==> config.mk <==
export PLATFORM = ihp-sg13g2
export DESIGN_NAME = seg_scan_ctrl
export DESIGN_NICKNAME = d
export VERILOG_FILES = /design/src/rtl/seg_scan_ctrl.sv
export SDC_FILE = /design/constraint.sdc
export NUM_CORES = 1
export LEC_CHECK = 0
export BUFFER_PORTS_ARGS = -buffer_cell sg13g2_buf_2
export CAP_MARGIN = 20
export CORE_MARGIN = 20
export CORE_UTILIZATION = 45
export CTS_CLUSTER_DIAMETER = 50
export CTS_CLUSTER_SIZE = 5
export DETAILED_ROUTE_END_ITERATION = 8
export HOLD_SLACK_MARGIN = 0.1
export PLACE_DENSITY = 0.64
export SYNTH_ARGS = -nofsm -noshare
export SYNTH_HDL_FRONTEND = slang
export SYNTH_SLANG_ARGS = --single-unit
==> constraint.sdc <==
create_clock -name clk -period 2.4 [get_ports clk]
set_input_delay 0.24 -clock clk [delete_from_list [all_inputs] [get_ports clk]]
set_output_delay 0.24 -clock clk [all_outputs]
set_load 0.01 [all_outputs]
==> src/rtl/seg_scan_ctrl.sv <==
// -----------------------------------------------------------------------------
// seg_scan_ctrl
//
// Time-multiplexed scan controller for a multi-digit common-anode 7-segment
// display. Each digit slot is a blanking interval (all anodes off) followed by
// an ON interval in which only that digit's anode is driven low. The digit
// code for the slot is presented on digit_out for the whole slot.
//
// New digit frames are double-buffered: a load strobe captures digits_flat into
// a shadow buffer. The shadow is copied into the active buffer only at a frame
// boundary, so a frame is never shown half old and half new.
//
// Optional build macro:
//   LEADING_ZERO_BLANK_EN - blank leading zeros. Digit 0 is always shown.
//
// Parameters:
//   NUM_DIGITS   - number of digits / anodes (2..8)
//   ON_CYCLES    - clk cycles an anode is lit per slot (>= 1)
//   BLANK_CYCLES - clk cycles of blanking before each digit (0 = none)
//
// Ports:
//   clk         - system clock
//   reset_n     - asynchronous active-low reset
//   en          - scan enable; 0 forces the display dark and the FSM to IDLE
//   load        - one-cycle strobe capturing digits_flat
//   digits_flat - digit codes, digit i at [4i+3:4i], digit 0 rightmost
//   digit_out   - registered code for the BCD-to-cathode decoder
//   anode       - registered active-low anode enables
//   frame_done  - one-cycle pulse after the last digit's ON period
//   pending     - shadow buffer holds a frame not yet applied
//   state_dbg   - current FSM state (0 IDLE, 1 BLANK, 2 ON)
// -----------------------------------------------------------------------------
module seg_scan_ctrl #(
    parameter int NUM_DIGITS   = 8,
    parameter int ON_CYCLES    = 100000,
    parameter int BLANK_CYCLES = 2000
) (
    input  logic                    clk,
    input  logic                    reset_n,
    input  logic                    en,
    input  logic                    load,
    input  logic [4*NUM_DIGITS-1:0] digits_flat,
    output logic [3:0]              digit_out,
    output logic [NUM_DIGITS-1:0]   anode,
    output logic                    frame_done,
    output logic                    pending,
    output logic [1:0]              state_dbg
);

    localparam int CNT_MAX = (ON_CYCLES > BLANK_CYCLES) ? ON_CYCLES : BLANK_CYCLES;
    localparam int CNT_W   = $clog2((CNT_MAX > 2) ? CNT_MAX : 2);
    localparam int IDX_W   = $clog2(NUM_DIGITS);

    localparam logic [CNT_W-1:0] ON_LAST    = CNT_W'(ON_CYCLES - 1);
    // Only used when BLANK_CYCLES > 0; the BLANK state is unreachable otherwise.
    localparam logic [CNT_W-1:0] BLANK_LAST = CNT_W'(BLANK_CYCLES - 1);
    localparam logic [IDX_W-1:0] LAST_IDX   = IDX_W'(NUM_DIGITS - 1);

    typedef enum logic [1:0] {
        IDLE  = 2'd0,
        BLANK = 2'd1,
        ON    = 2'd2
    } state_t;

    state_t                  state, state_nx;
    logic [IDX_W-1:0]        idx, idx_nx;
    logic [CNT_W-1:0]        cnt, cnt_nx;
    logic [4*NUM_DIGITS-1:0] active, active_nx;
    logic [4*NUM_DIGITS-1:0] shadow, shadow_nx;
    logic                    pending_nx;
    logic [3:0]              digit_nx;
    logic [NUM_DIGITS-1:0]   anode_nx;
    logic                    frame_done_nx;
    logic                    enter_slot;
    logic                    frame_end;

    assign state_dbg = state;

    // Code shown for slot i of frame v.
    function automatic logic [3:0] slot_code(input logic [4*NUM_DIGITS-1:0] v,
                                             input logic [IDX_W-1:0]        i);
        logic [3:0] code;
`ifdef LEADING_ZERO_BLANK_EN
        logic       zero_above;
`endif
        code = v[4*i +: 4];
`ifdef LEADING_ZERO_BLANK_EN
        zero_above = 1'b1;
        for (int k = 0; k < NUM_DIGITS; k++) begin
            if (k > int'(i) && v[4*k +: 4] != 4'h0) zero_above = 1'b0;
        end
        if (i != '0 && code == 4'h0 && zero_above) code = 4'hF;
`endif
        return code;
    endfunction

    // Active-low one-hot anode pattern for slot i.
    function automatic logic [NUM_DIGITS-1:0] anode_for(input logic [IDX_W-1:0] i);
        return ~(NUM_DIGITS'(1) << i);
    endfunction

    always_comb begin
        state_nx      = state;
        idx_nx        = idx;
        cnt_nx        = cnt + 1'b1;
        active_nx     = active;
        shadow_nx     = shadow;
        pending_nx    = pending;
        digit_nx      = digit_out;
        anode_nx      = anode;
        frame_done_nx = 1'b0;
        enter_slot    = 1'b0;

        // Last cycle of the last digit's ON period.
        frame_end = en && (state == ON) && (idx == LAST_IDX) && (cnt == ON_LAST);

        // Buffering. A load in IDLE or on the boundary cycle goes straight to
        // the active frame; otherwise it waits in the shadow. A later load
        // simply overwrites the shadow.
        if (load) begin
            shadow_nx = digits_flat;
            if (state == IDLE || frame_end) begin
                active_nx  = digits_flat;
                pending_nx = 1'b0;
            end else begin
                pending_nx = 1'b1;
            end
        end else if (frame_end && pending) begin
            active_nx  = shadow;
            pending_nx = 1'b0;
        end

        if (!en) begin
            state_nx = IDLE;
            idx_nx   = '0;
            cnt_nx   = '0;
            anode_nx = '1;
            digit_nx = 4'hF;
        end else begin
            case (state)
                IDLE: begin
                    idx_nx     = '0;
                    enter_slot = 1'b1;
                end
                BLANK: begin
                    if (cnt == BLANK_LAST) begin
                        state_nx = ON;
                        cnt_nx   = '0;
                        anode_nx = anode_for(idx);
                        digit_nx = slot_code(active_nx, idx);
                    end
                end
                ON: begin
                    if (cnt == ON_LAST) begin
                        enter_slot = 1'b1;
                        if (idx == LAST_IDX) begin
                            idx_nx        = '0;
                            frame_done_nx = 1'b1;
                        end else begin
                            idx_nx = idx + 1'b1;
                        end
                    end
                end
                default: begin
                    state_nx = IDLE;
                    idx_nx   = '0;
                    cnt_nx   = '0;
                    anode_nx = '1;
                    digit_nx = 4'hF;
                end
            endcase
        end

        // Start of a new slot. digit_out reads active_nx so a frame swapped
        // in on this same edge is already visible for digit 0.
        if (enter_slot) begin
            cnt_nx   = '0;
            digit_nx = slot_code(active_nx, idx_nx);
            if (BLANK_CYCLES == 0) begin
                state_nx = ON;
                anode_nx = anode_for(idx_nx);
            end else begin
                state_nx = BLANK;
                anode_nx = '1;
            end
        end
    end

    always_ff @(posedge clk or negedge reset_n) begin
        if (!reset_n) begin
            state      <= IDLE;
            idx        <= '0;
            cnt        <= '0;
            active     <= '1;
            shadow     <= '1;
            pending    <= 1'b0;
            digit_out  <= 4'hF;
            anode      <= '1;
            frame_done <= 1'b0;
        end else begin
            state      <= state_nx;
            idx        <= idx_nx;
            cnt        <= cnt_nx;
            active     <= active_nx;
            shadow     <= shadow_nx;
            pending    <= pending_nx;
            digit_out  <= digit_nx;
            anode      <= anode_nx;
            frame_done <= frame_done_nx;
        end
    end

endmodule

# Word-level counts from Yosys, hierarchy flattened
# Index checks and enable logic that the tools add are counted.
word_totals:
  inputBits: 36
  out_inout_bits: 16
  reg_bits: 100
  elab_cells: 64
classes:
  n_reduce_logical: 9
  n_eq_ne: 7
  bitwise: 1
  add_sub_neg: 2
  n_shift: 3
  muxes: 33
ops:
  columns: ["cell", "n"]
  rows:
  - ["32-bit two-way mux", 3]
  - ["32-bit by 6-bit variable part select with 4-bit output", 2]
  - ["17-bit two-way mux", 3]
  - ["17-bit one-hot mux with 2 select lines", 1]
  - ["8-bit two-way mux", 3]
  - ["17-bit by 1-bit adder with 17-bit output (second input constant)", 1]
  - ["17-bit by 11-bit equality test with 1-bit output (second input constant)", 1]
  - ["17-bit equality test (second input constant)", 1]
  - ["8-bit one-hot mux with 2 select lines", 1]
  - ["4-bit two-way mux", 3]
  - ["1-bit two-way mux", 9]
  - ["3-bit two-way mux", 3]
  - ["8-bit inverter", 1]
  - ["4-bit one-hot mux with 2 select lines", 1]
  - ["1-bit by 3-bit << shifter with 8-bit output (first input constant)", 1]
  - ["2-bit two-way mux", 3]
  - ["3-bit one-hot mux with 2 select lines", 1]
  - ["1-bit logical AND", 4]
  - ["4-bit inequality test (second input constant)", 1]
  - ["2-bit one-hot mux with 2 select lines", 1]
  - ["3-bit by 1-bit adder with 3-bit output (second input constant)", 1]
  - ["3-bit equality test (second input constant)", 1]
  - ["3-bit by 2-bit inequality test with 1-bit output (second input constant)", 1]
  - ["2-bit by 1-bit equality test with 1-bit output (second input constant)", 1]
  - ["7 further kinds", 7]

# Depth between registers and ports, before layout
# Gate-level depths: netlist of the first run.
logic_depth:
  ltp_word: 12
  ltp_mapped: 14
  depth_no_buf: 10

# Worst setup path after synthesis of the first run
# OpenSTA, ideal clock, no wires.
synth_path:
  path_kind: "input port to flip-flop"
  startpoint: "input port en"
  endpoint: "register digit_out[1]"
  slack_ps: 626
  path_buffers: 3
  setup_ps: 127
  t_required_ps: 2273
  arrival_ps: 1647
  cell_stages: 12
  cell_sequence: "buf_2 nand4_1 or3_1 or4_1 buf_4 buf_16 mux2_1 a221oi_1 mux2_1 nor3_1 or4_1 o21ai_1"
synth_between:
  elab_chain_cells: 11
  elab_cells_between_ends: 19
  cone_classes: "2 x eq/ne; 2 x shift; 9 x mux; 6 x reduce/logical"
synth_lines:
  columns: ["element", "line_no", "text"]
  rows:
  - ["start: declaration", "40", "input logic en,"]
  - ["1-bit logical AND (3 in a row)", "115", "frame_end = en && (state == ON) && (idx == LAST_IDX) && (cnt == ON_LAST);"]
  - ["1-bit logical AND / 1-bit logical OR (equally long branches)", "128, 122", null]
  - ["32-bit two-way mux (on tied branches)", "128, 122", null]
  - ["32-bit two-way mux", "120", "if (load) begin"]
  - ["32-bit by 6-bit variable part select with 4-bit output", "86", "code = v[4*i +: 4];"]
  - ["4-bit two-way mux", "146", "if (cnt == BLANK_LAST) begin"]
  - ["4-bit one-hot mux with 2 select lines", "140", "case (state)"]
  - ["4-bit two-way mux", "133", "if (!en) begin"]
  - ["4-bit two-way mux", "176", "if (enter_slot) begin"]
  - ["end signal: assignment", "207", "digit_out <= digit_nx;"]
  - ["end: declaration", "43", "output logic [3:0] digit_out,"]
# Parallel ways exist; a longest one is shown, timed or not. The select of a mux whose other input is x is not followed.
# A chain may end at the register's enable or synchronous reset.

# Worst setup path in the final report of the first run
layout_path:
  startpoint: "register cnt[0]"
  endpoint: "register digit_out[3]"
layout_between:
  elab_chain_cells: 10
  elab_cells_between_ends: 23
  cone_classes: "4 x eq/ne; 2 x shift; 13 x mux; 4 x reduce/logical"
layout_lines:
  columns: ["element", "line_no", "text"]
  rows:
  - ["start: declaration", "67", "logic [CNT_W-1:0] cnt, cnt_nx;"]
  - ["start signal: assignment", "203", "cnt <= cnt_nx;"]
  - ["17-bit equality test", "115, 154", null]
  - ["1-bit logical AND", "115", null]
  - ["1-bit logical AND / 1-bit logical OR (equally long branches)", "128, 122", null]
  - ["32-bit two-way mux (on tied branches)", "128, 122", null]
  - ["32-bit two-way mux", "120", null]
  - ["32-bit by 6-bit variable part select with 4-bit output", "86", null]
  - ["4-bit two-way mux", "146", null]
  - ["4-bit one-hot mux with 2 select lines", "140", null]
  - ["4-bit two-way mux", "133", null]
  - ["4-bit two-way mux", "176", null]
# Parallel ways exist; a longest one is shown, timed or not. The select of a mux whose other input is x is not followed.

==> results of run 1 <==
-- power groups by stage --
stage | registers, uW | clock network (uW) | logic (uW)
finish | 2500 | 1530 | 497
floorplan | 2500 | 0 | 314
CTS | 2500 | 1550 | 498
global placement | 2510 | 0 | 446
global route | 2510 | 1610 | 551
detailed placement | 2520 | 0 | 461
-- path summary, 6_finish.rpt --
kind	from	to
setup / recovery	cnt[0]	digit_out[3]
hold / removal	load	shadow[26]
setup reg to reg	cnt[0]	digit_out[3]
hold reg to reg	shadow[0]	shadow[0]
max in group asynchronous	reset_n	shadow[23]
min in group asynchronous	reset_n	shadow[6]
-- synth_stat cells --
cell,number,share of area
buf_2,7,0.0063
mux4_1,3,0.011
buf_1,31,0.022
or2_1,2,0.0018
and4_2,1,0.0016
mux2_1,51,0.092
and2_1,3,0.0027
xor2_1,9,0.013
or4_1,6,0.0087
a21oi_2,1,0.0014
and4_1,1,0.0014
nand2_1,24,0.017
buf_4,5,0.0072
nand3_1,8,0.0072
inv_2,1,0.00072
nor3_2,1,0.0016
nor3_1,45,0.041
a221oi_1,33,0.048
buf_16,1,0.0045
nand3b_1,1,0.0013
buf_8,2,0.0047
nand4_1,7,0.0076
dfrbpq_1,100,0.49
nand2b_1,7,0.0063
nor2_1,74,0.053
a21o_1,11,0.014
o21ai_1,8,0.0072
nand2_2,1,0.0011
or3_1,4,0.0051
and3_1,3,0.0038
nor4_1,6,0.0065
inv_1,81,0.044
a22oi_1,13,0.014
nor2b_2,1,0.0013
nor2b_1,10,0.0090
xnor2_1,7,0.010
a21oi_1,37,0.033
-- stage by stage --
stage	hold slack [ns]	cells
2_1_floorplan	0.281	606
3_3_place_gp	0.293	674
3_5_place_dp	0.295	674
4_1_cts	0.126	735
5_1_grt	0.141	735
6_report	0.140	735
-- per-layer routing --
| metal | part of all wire | routed length (um) | GRT usage | up-vias |
|---|---|---|---|---|
| Metal4 | 0.040 | 797 | 0.00186 | 0 |
| Metal2 | 0.51 | 10100 | 0.189 | 2212 |
| Metal1 | - | - | - | 2412 |
| Metal3 | 0.45 | 8860 | 0.120 | 138 |
| Metal5 | 0 | 0 | 0 | - |
-- worst max-delay path, delay by kind of cell (launching register included) --
kind            cells  cell delay (ns)
simple gates        6             0.82
flops               1             0.24
mux                 1             0.23
buf+inv             2             0.39
compound gates      2             0.35
-- cells by family after synthesis --
group / synth area share
DFF: 0.488
buffers and inverters: 0.0897
muxes: 0.103
xor gates and xnor gates: 0.0231
AOI/OAI and AO/OA: 0.118
and+or+nand+nor: 0.178
-- state kept, by name, indices dropped and copies added (netlist names) --
register and cells:
pending 1, frame_done 1, active 32, shadow 32, digit_out 4, state_dbg 2, cnt 17, anode 8
idx 3
-- layout make-up --
| class | instances | share of cell area |
|---|---|---|
| Timing Repair Buffer | 146 | 0.122 |
| Multi-Input combinational cell | 378 | 0.358 |
| Clock buffer | 17 | 0.0632 |
| Sequential cell | 100 | 0.413 |
| Clock inverter | 12 | 0.00551 |
| Inverter | 82 | 0.0378 |
-- repair_timing --
item / in CTS / in global routing
endpoints found under the setup margin: 0 / 0
endpoints found under the hold margin: 32 / 0
setup buffers: 0 / 0
hold buffers: 32 / 0
==> results.ini, run 1 <==
[timing]
rsz0062_at_grt = false
setup-tns-final_ns = 0
finalClockSkew_ns = 0.00438
final_hold_viol_count = 0
min_period_over_period = 0.887
drv_fanout = 1
setup_viol = 0
worst_slew_pin_slew_ns = 0.424
finalCriticalPeriod_ns = 2.13
slew_viol_final = 0
worst_slack_ns = 0.270
max_freq_mhz = 470
relSlewSlack = 0.831

[run]
maxCapViolCount = 0

[pwr]
p_int_uw = 3690
p_total_uw = 4520
combinationalPowerShare = 0.110
seq_power_share = 0.552
clockPowerShare = 0.338
irDropWorstVdd_mv = 4.98
swShare = 0.185
cellLeakagePower_uw = 0.673
p_per_area_nw_per_um2 = 382
switchingPower_uw = 837

[floorplan]
start_util = 0.470
ios = 52
rows = 38
core_area_sq_um = 21400
taps = 0
die_w_um = 189
die_y_um = 189
design.die.area_sq_um = 35900

[status]
violations = fanout limit
status = complete, but fails checks

[place]
hpwl_um = 15300
post-place-ws_ns = 0.232
place_area_sq_um = 10500
finalWeightedCongestion = 0.493
port_buffers = 51

[detailed_routing]
drcViolationCount = 0
avgRoutedWirePerCell_um = 26.9
postRouteWirelength_um = 19800
drtAntennaViolNets = 0
vias = 4762
avgViaCountPerCell = 6.48
drt_iter0_drc = 295
dr.pass1.iters = 4

[synthesis]
ys_types = 37
yosys_warnings = 1
synth-seq-cells = 100
ys_seq_area_frac = 0.488
avgSynthCellArea_sq_um = 16.6
synth_area_sq_um = 10000
netlist_instances = 606
synth_fp_nets = 642

[grt]
grt.total_usage = 0.0757
grt_max_degree = 17
grt_pass1_vias = 4901
overflow = 0
grt_pass1_wl_um = 31600
antenna_found_initial = 0

[worst_setup_path]
reg2reg_slack_ns = 0.27
max_stage_delay_ns = 0.25
crit_path_top_delay_cell = or4_1
path_cells = and4_2 -> nand2_2 -> or4_1 -> a21oi_2 -> buf_1 -> buf_1 -> a221oi_1 -> mux4_1 -> nand2_1 -> nand3_1 -> or2_1
arrival_ns = 2.32
path_class = flop to flop
critPathRequiredTime_ns = 2.59
worstPathMaxFanout = 8
start_kind = flop
cpMostUsedCell = buf_1
endpoint_kind = flop
reg2reg_depth = 11

[cells_and_area]
most-common-layout-cells = dfrbpq_1 (100), inv_1 (93), nor2_1 (74)
nFillCells = 1152
regArea_sq_um = 4900
final_util = 0.555
drive_gt1_frac = 0.105
final_common_cell = dfrbpq_1
multi_input_area_sq_um = 4250
insertedDiodeCount = 0
area_growth_pct = 18.0
layout.nets = 761
final_area_sq_um = 11900

[clock_tree]
clkSinkCount = 100
clockBufferDepth = 2
cts_resized = 0
cts_max_level = 4
worstSkewPairLatency_ns = 0.30
cts_tree = built
cts_root_buffer = buf_8
cts_made_buffers = 17
path_clk_slew_ns = 0.03

[worst_hold_path]
holdPathStages = 2
hold_class = input pin to flop

No activity file was read; power rests on OpenSTA's default activity.
==> inputs of run 2 (changes only) <==
--- a/config.mk
+++ b/config.mk
@@ -9,6 +9,7 @@
 export CAP_MARGIN = 20
 export CORE_MARGIN = 20
 export CORE_UTILIZATION = 45
+export CTS_BUF_LIST = sg13g2_buf_8
 export CTS_CLUSTER_DIAMETER = 50
 export CTS_CLUSTER_SIZE = 5
 export DETAILED_ROUTE_END_ITERATION = 8
==> results.ini, run 2 (same netlist as run 1, synthesis figures left out) <==
[grt]
grt.total_usage = 0.0739
antenna_found_initial = 0
grt_max_degree = 17
grt_pass1_vias = 4736
grt_pass1_wl_um = 30900
overflow = 0

[worst_setup_path]
critPathRequiredTime_ns = 2.52
reg2reg_depth = 11
path_class = flop to flop
worstPathMaxFanout = 8
start_kind = flop
endpoint_kind = flop
arrival_ns = 2.27

[cells_and_area]
area_growth_pct = 9.34
layout.nets = 729
finalNonFillerCells = 703
most-common-layout-cells = dfrbpq_1 (100), inv_1 (93), nor2_1 (74)
final_common_cell = dfrbpq_1
reg_top3 = active: 32 flops, shadow: 32 flops, cnt: 17 flops
multi_input_area_sq_um = 4250
regArea_sq_um = 4900
insertedDiodeCount = 0
nFillCells = 1218
drive_gt1_frac = 0.110

[timing]
relSlewSlack = 0.832
drv_fanout = 1
slew_viol_final = 0
min_period_over_period = 0.896
worst_slew_pin_slew_ns = 0.422
rsz0062_at_grt = false
max_freq_mhz = 465
setup_viol = 0
finalClockSkew_ns = 0.00471
final_hold_viol_count = 0
finalCriticalPeriod_ns = 2.15
setup-tns-final_ns = 0

[place]
finalWeightedCongestion = 0.493
port_buffers = 51
hpwl_um = 15300
placed_cells = 674

[status]
violations = fanout limit
status = complete, but fails checks

[detailed_routing]
drtAntennaViolNets = 0
vias = 4625
drt_iter0_drc = 275
postRouteWirelength_um = 19400
drcViolationCount = 0
dr.pass1.iters = 5
avgViaCountPerCell = 6.58
avgRoutedWirePerCell_um = 27.7

[clock_tree]
clkSinkCount = 100
worstSkewPairLatency_ns = 0.24
cts_made_buffers = 17
cts_hold_buf = 0
cts_root_buffer = buf_8
cts_max_level = 4
cts_tree = built
clockBufferDepth = 2
cts_resized = 0
postCtsSetupBuffers = 0
path_clk_slew_ns = 0.03

[floorplan]
design.die.area_sq_um = 35900
die_w_um = 189
rows = 38
taps = 0
ios = 52
core_area_sq_um = 21400
start_util = 0.470
die_y_um = 189

[pwr]
cellLeakagePower_uw = 0.703
p_per_area_nw_per_um2 = 357
irDropWorstVdd_mv = 4.40

[run]
maxCapViolCount = 0

[worst_hold_path]
holdPathStages = 2
hold_class = input pin to flop

run 2: worst max-delay path, cell delays in order (launching register included):
cell and delay [ns]:
dfrbpq_1 0.24, and4_2 0.23, nand2_2 0.11, or4_1 0.25
a21oi_2 0.17, buf_1 0.18, buf_1 0.21, a221oi_1 0.18
mux4_1 0.23, nand2_1 0.04, nand3_1 0.08, or2_1 0.11
run 2: power breakdown:
part / total (uW) / internal, uW / switching (uW)
Sequential: 2500 / 2440 / 58.8
Combinational: 464 / 208 / 256
Clock: 963 / 532 / 431
run 2: cell type report:
cell class / instances / area share
repair buffers: 114 / 0.0842
inverters: 82 / 0.0408
clock buffers: 17 / 0.0365
flip-flops and latches: 100 / 0.446
clock inverters: 12 / 0.00595
multi-input cells: 378 / 0.387
run 2: layer usage:
layer | GRT usage | wire, um | vias to the layer above
Metal1 | - | - | 2349
Metal2 | 0.182 | 9880 | 2127
Metal3 | 0.120 | 8780 | 142
Metal4 | 0.00136 | 729 | 7
Metal5 | 0 | 55 | -
run 2: metrics by stage:
step                setup slack, ns  area (sq um)  hold WS (ns)  power [uW]  utilization
floorplan                     0.626         10000         0.281        2810            -
global placement              0.321         10500         0.293        2960        0.492
detailed placement            0.232         10500         0.295        2980        0.492
CTS                           0.259         11000         0.131        3940        0.514
global route                 0.0921         11000         0.122        4060        0.514
finish                        0.250         11000         0.145        3920        0.514
run 2: path summary, 6_finish.rpt:
check / start / slack, ns / end
hold / removal: digits_flat[23] / 0.15 / shadow[23]
hold reg to reg: shadow[0] / 0.30 / shadow[0]
min in group asynchronous: reset_n / 0.22 / shadow[6]
setup reg to reg: cnt[0] / 0.25 / digit_out[3]
max in group asynchronous: reset_n / 1.46 / shadow[19]
setup / recovery: cnt[0] / 0.25 / digit_out[3]
==> inputs of run 3 (changes only) <==
==> constraint.sdc (replaced) <==
create_clock -name clk -period 2.6 [get_ports clk]
set_input_delay 0.26 -clock clk [delete_from_list [all_inputs] [get_ports clk]]
set_output_delay 0.26 -clock clk [all_outputs]
set_load 0.01 [all_outputs]
==> results.ini, run 3 (same netlist as run 1, synthesis figures left out) <==
[worst_setup_path]
critPathRequiredTime_ns = 2.70
reg2reg_slack_ns = 0.37
path_class = flop to flop
reg2reg_depth = 10
max_stage_delay_ns = 0.34
arrival_ns = 2.32
path_cells = nor2b_2 -> nand4_1 -> or4_1 -> buf_1 -> mux2_1 -> a221oi_1 -> mux2_1 -> nand2b_1 -> a221oi_1 -> o21ai_1
endpoint_kind = flop
crit_path_top_delay_cell = or4_1
start_kind = flop
r2r_start = cnt[7]
worstPathMaxFanout = 8
worstReg2RegEnd = digit_out[2]
critPathLaunch = cnt[7]

[cells_and_area]
drive_gt1_frac = 0.107
final_common_cell = dfrbpq_1
layout.nets = 724
final_area_sq_um = 10900
area_growth_pct = 8.94
nFillCells = 1189
reg_top3 = active: 32 flops, shadow: 32 flops, cnt: 17 flops
insertedDiodeCount = 0
most-common-layout-cells = dfrbpq_1 (100), inv_1 (93), nor2_1 (74)

[pwr]
irDropWorstVdd_mv = 5.30
p_per_area_nw_per_um2 = 330
cellLeakagePower_uw = 0.711

[worst_hold_path]
hold_class = input pin to flop
hold_start = digits_flat[17]
holdPathEnd = shadow[17]
holdPathStages = 2

[timing]
min_period_over_period = 0.856
finalCriticalPeriod_ns = 2.23
rsz0062_at_grt = false
worst_slew_pin_slew_ns = 0.368
drv_fanout = 1
setup_viol = 0
timing.hold.ws_ns = 0.162
slew_viol_final = 0
final_hold_viol_count = 0
max_freq_mhz = 449
worst_slack_ns = 0.374
finalClockSkew_ns = 0.00280
setup-tns-final_ns = 0
relSlewSlack = 0.853

[clock_tree]
postCtsSetupBuffers = 0
clockBufferDepth = 2
path_clk_slew_ns = 0.03
cts_tree = built
cts_made_buffers = 17
cts_hold_buf = 0
worstSkewPairLatency_ns = 0.24
cts_resized = 0
cts_root_buffer = buf_8
clkSinkCount = 100
cts_max_level = 4

[place]
post-place-ws_ns = 0.401
place_area_sq_um = 10500
finalWeightedCongestion = 0.494
hpwl_um = 15200
port_buffers = 51

[floorplan]
rows = 38
design.die.area_sq_um = 35900
die_y_um = 189
taps = 0
core_area_sq_um = 21400
ios = 52
start_util = 0.470
die_w_um = 189

[detailed_routing]
postRouteWirelength_um = 19600
drtAntennaViolNets = 0
dr.pass1.iters = 5
wl_metal4_um = 601
vias = 4591
drcViolationCount = 0
wl_metal2_um = 10300
wl_metal3_um = 8670
avgRoutedWirePerCell_um = 28.1
drt_iter0_drc = 225
avgViaCountPerCell = 6.58

[status]
violations = fanout limit
status = complete, but fails checks

[grt]
overflow = 0
grt_max_degree = 17
grt_pass1_vias = 4700
grt.total_usage = 0.0749
grt_pass1_wl_um = 31200
antenna_found_initial = 0

[run]
maxCapViolCount = 0

run 3: changes by cell type in the layout (fill, tap and decap cells not counted):
cell / change
buf_2: -2
buf_1: -3
run 3: report_power, final:
part           total, uW  switching (uW)  internal (uW)
Combinational        427             236            191
Sequential          2300            54.4           2250
Clock                882             391            491
run 3: worst max-delay path: cells and delay by family (launching register included):
kind            cells  cell delay [ns]
simple gates        4             0.77
compound gates      3             0.50
mux                 2             0.37
flops               1             0.23
buf+inv             1             0.22
run 3: worst max-delay path by stage:
stage | endpoint | cells after the start
floorplan | digit_out[1] | 12
global placement | digit_out[1] | 11
detailed placement | digit_out[1] | 11
CTS | digit_out[1] | 10
global route | digit_out[0] | 11
finish | digit_out[2] | 10
run 3: final cells by class:
| cell class | count | area [sq um] | share of cell area |
|---|---|---|---|
| Clock inverter | 12 | 65.3 | 0.00597 |
| Clock buffer | 17 | 401 | 0.0366 |
| Sequential cell | 100 | 4900 | 0.448 |
| Timing Repair Buffer | 109 | 885 | 0.0809 |
| Inverter | 82 | 448 | 0.0409 |
| Multi-Input combinational cell | 378 | 4250 | 0.388 |
run 3: routing by layer:
layer   GRT usage  vias to the layer above  part of all wire
Metal4   0.000744                        0             0.031
Metal3      0.118                      109              0.44
Metal1          -                     2340                 -
Metal2      0.189                     2142              0.53
Metal5          0                        -                 0
run 3: through the flow:
| stage | power [uW] | utilization | cells |
|---|---|---|---|
| 2_1_floorplan | 2590 | - | 606 |
| 6_report | 3610 | 0.512 | 698 |
| 5_1_grt | 3740 | 0.512 | 698 |
| 4_1_cts | 3630 | 0.512 | 698 |
| 3_5_place_dp | 2750 | 0.490 | 669 |
| 3_3_place_gp | 2730 | 0.490 | 669 |
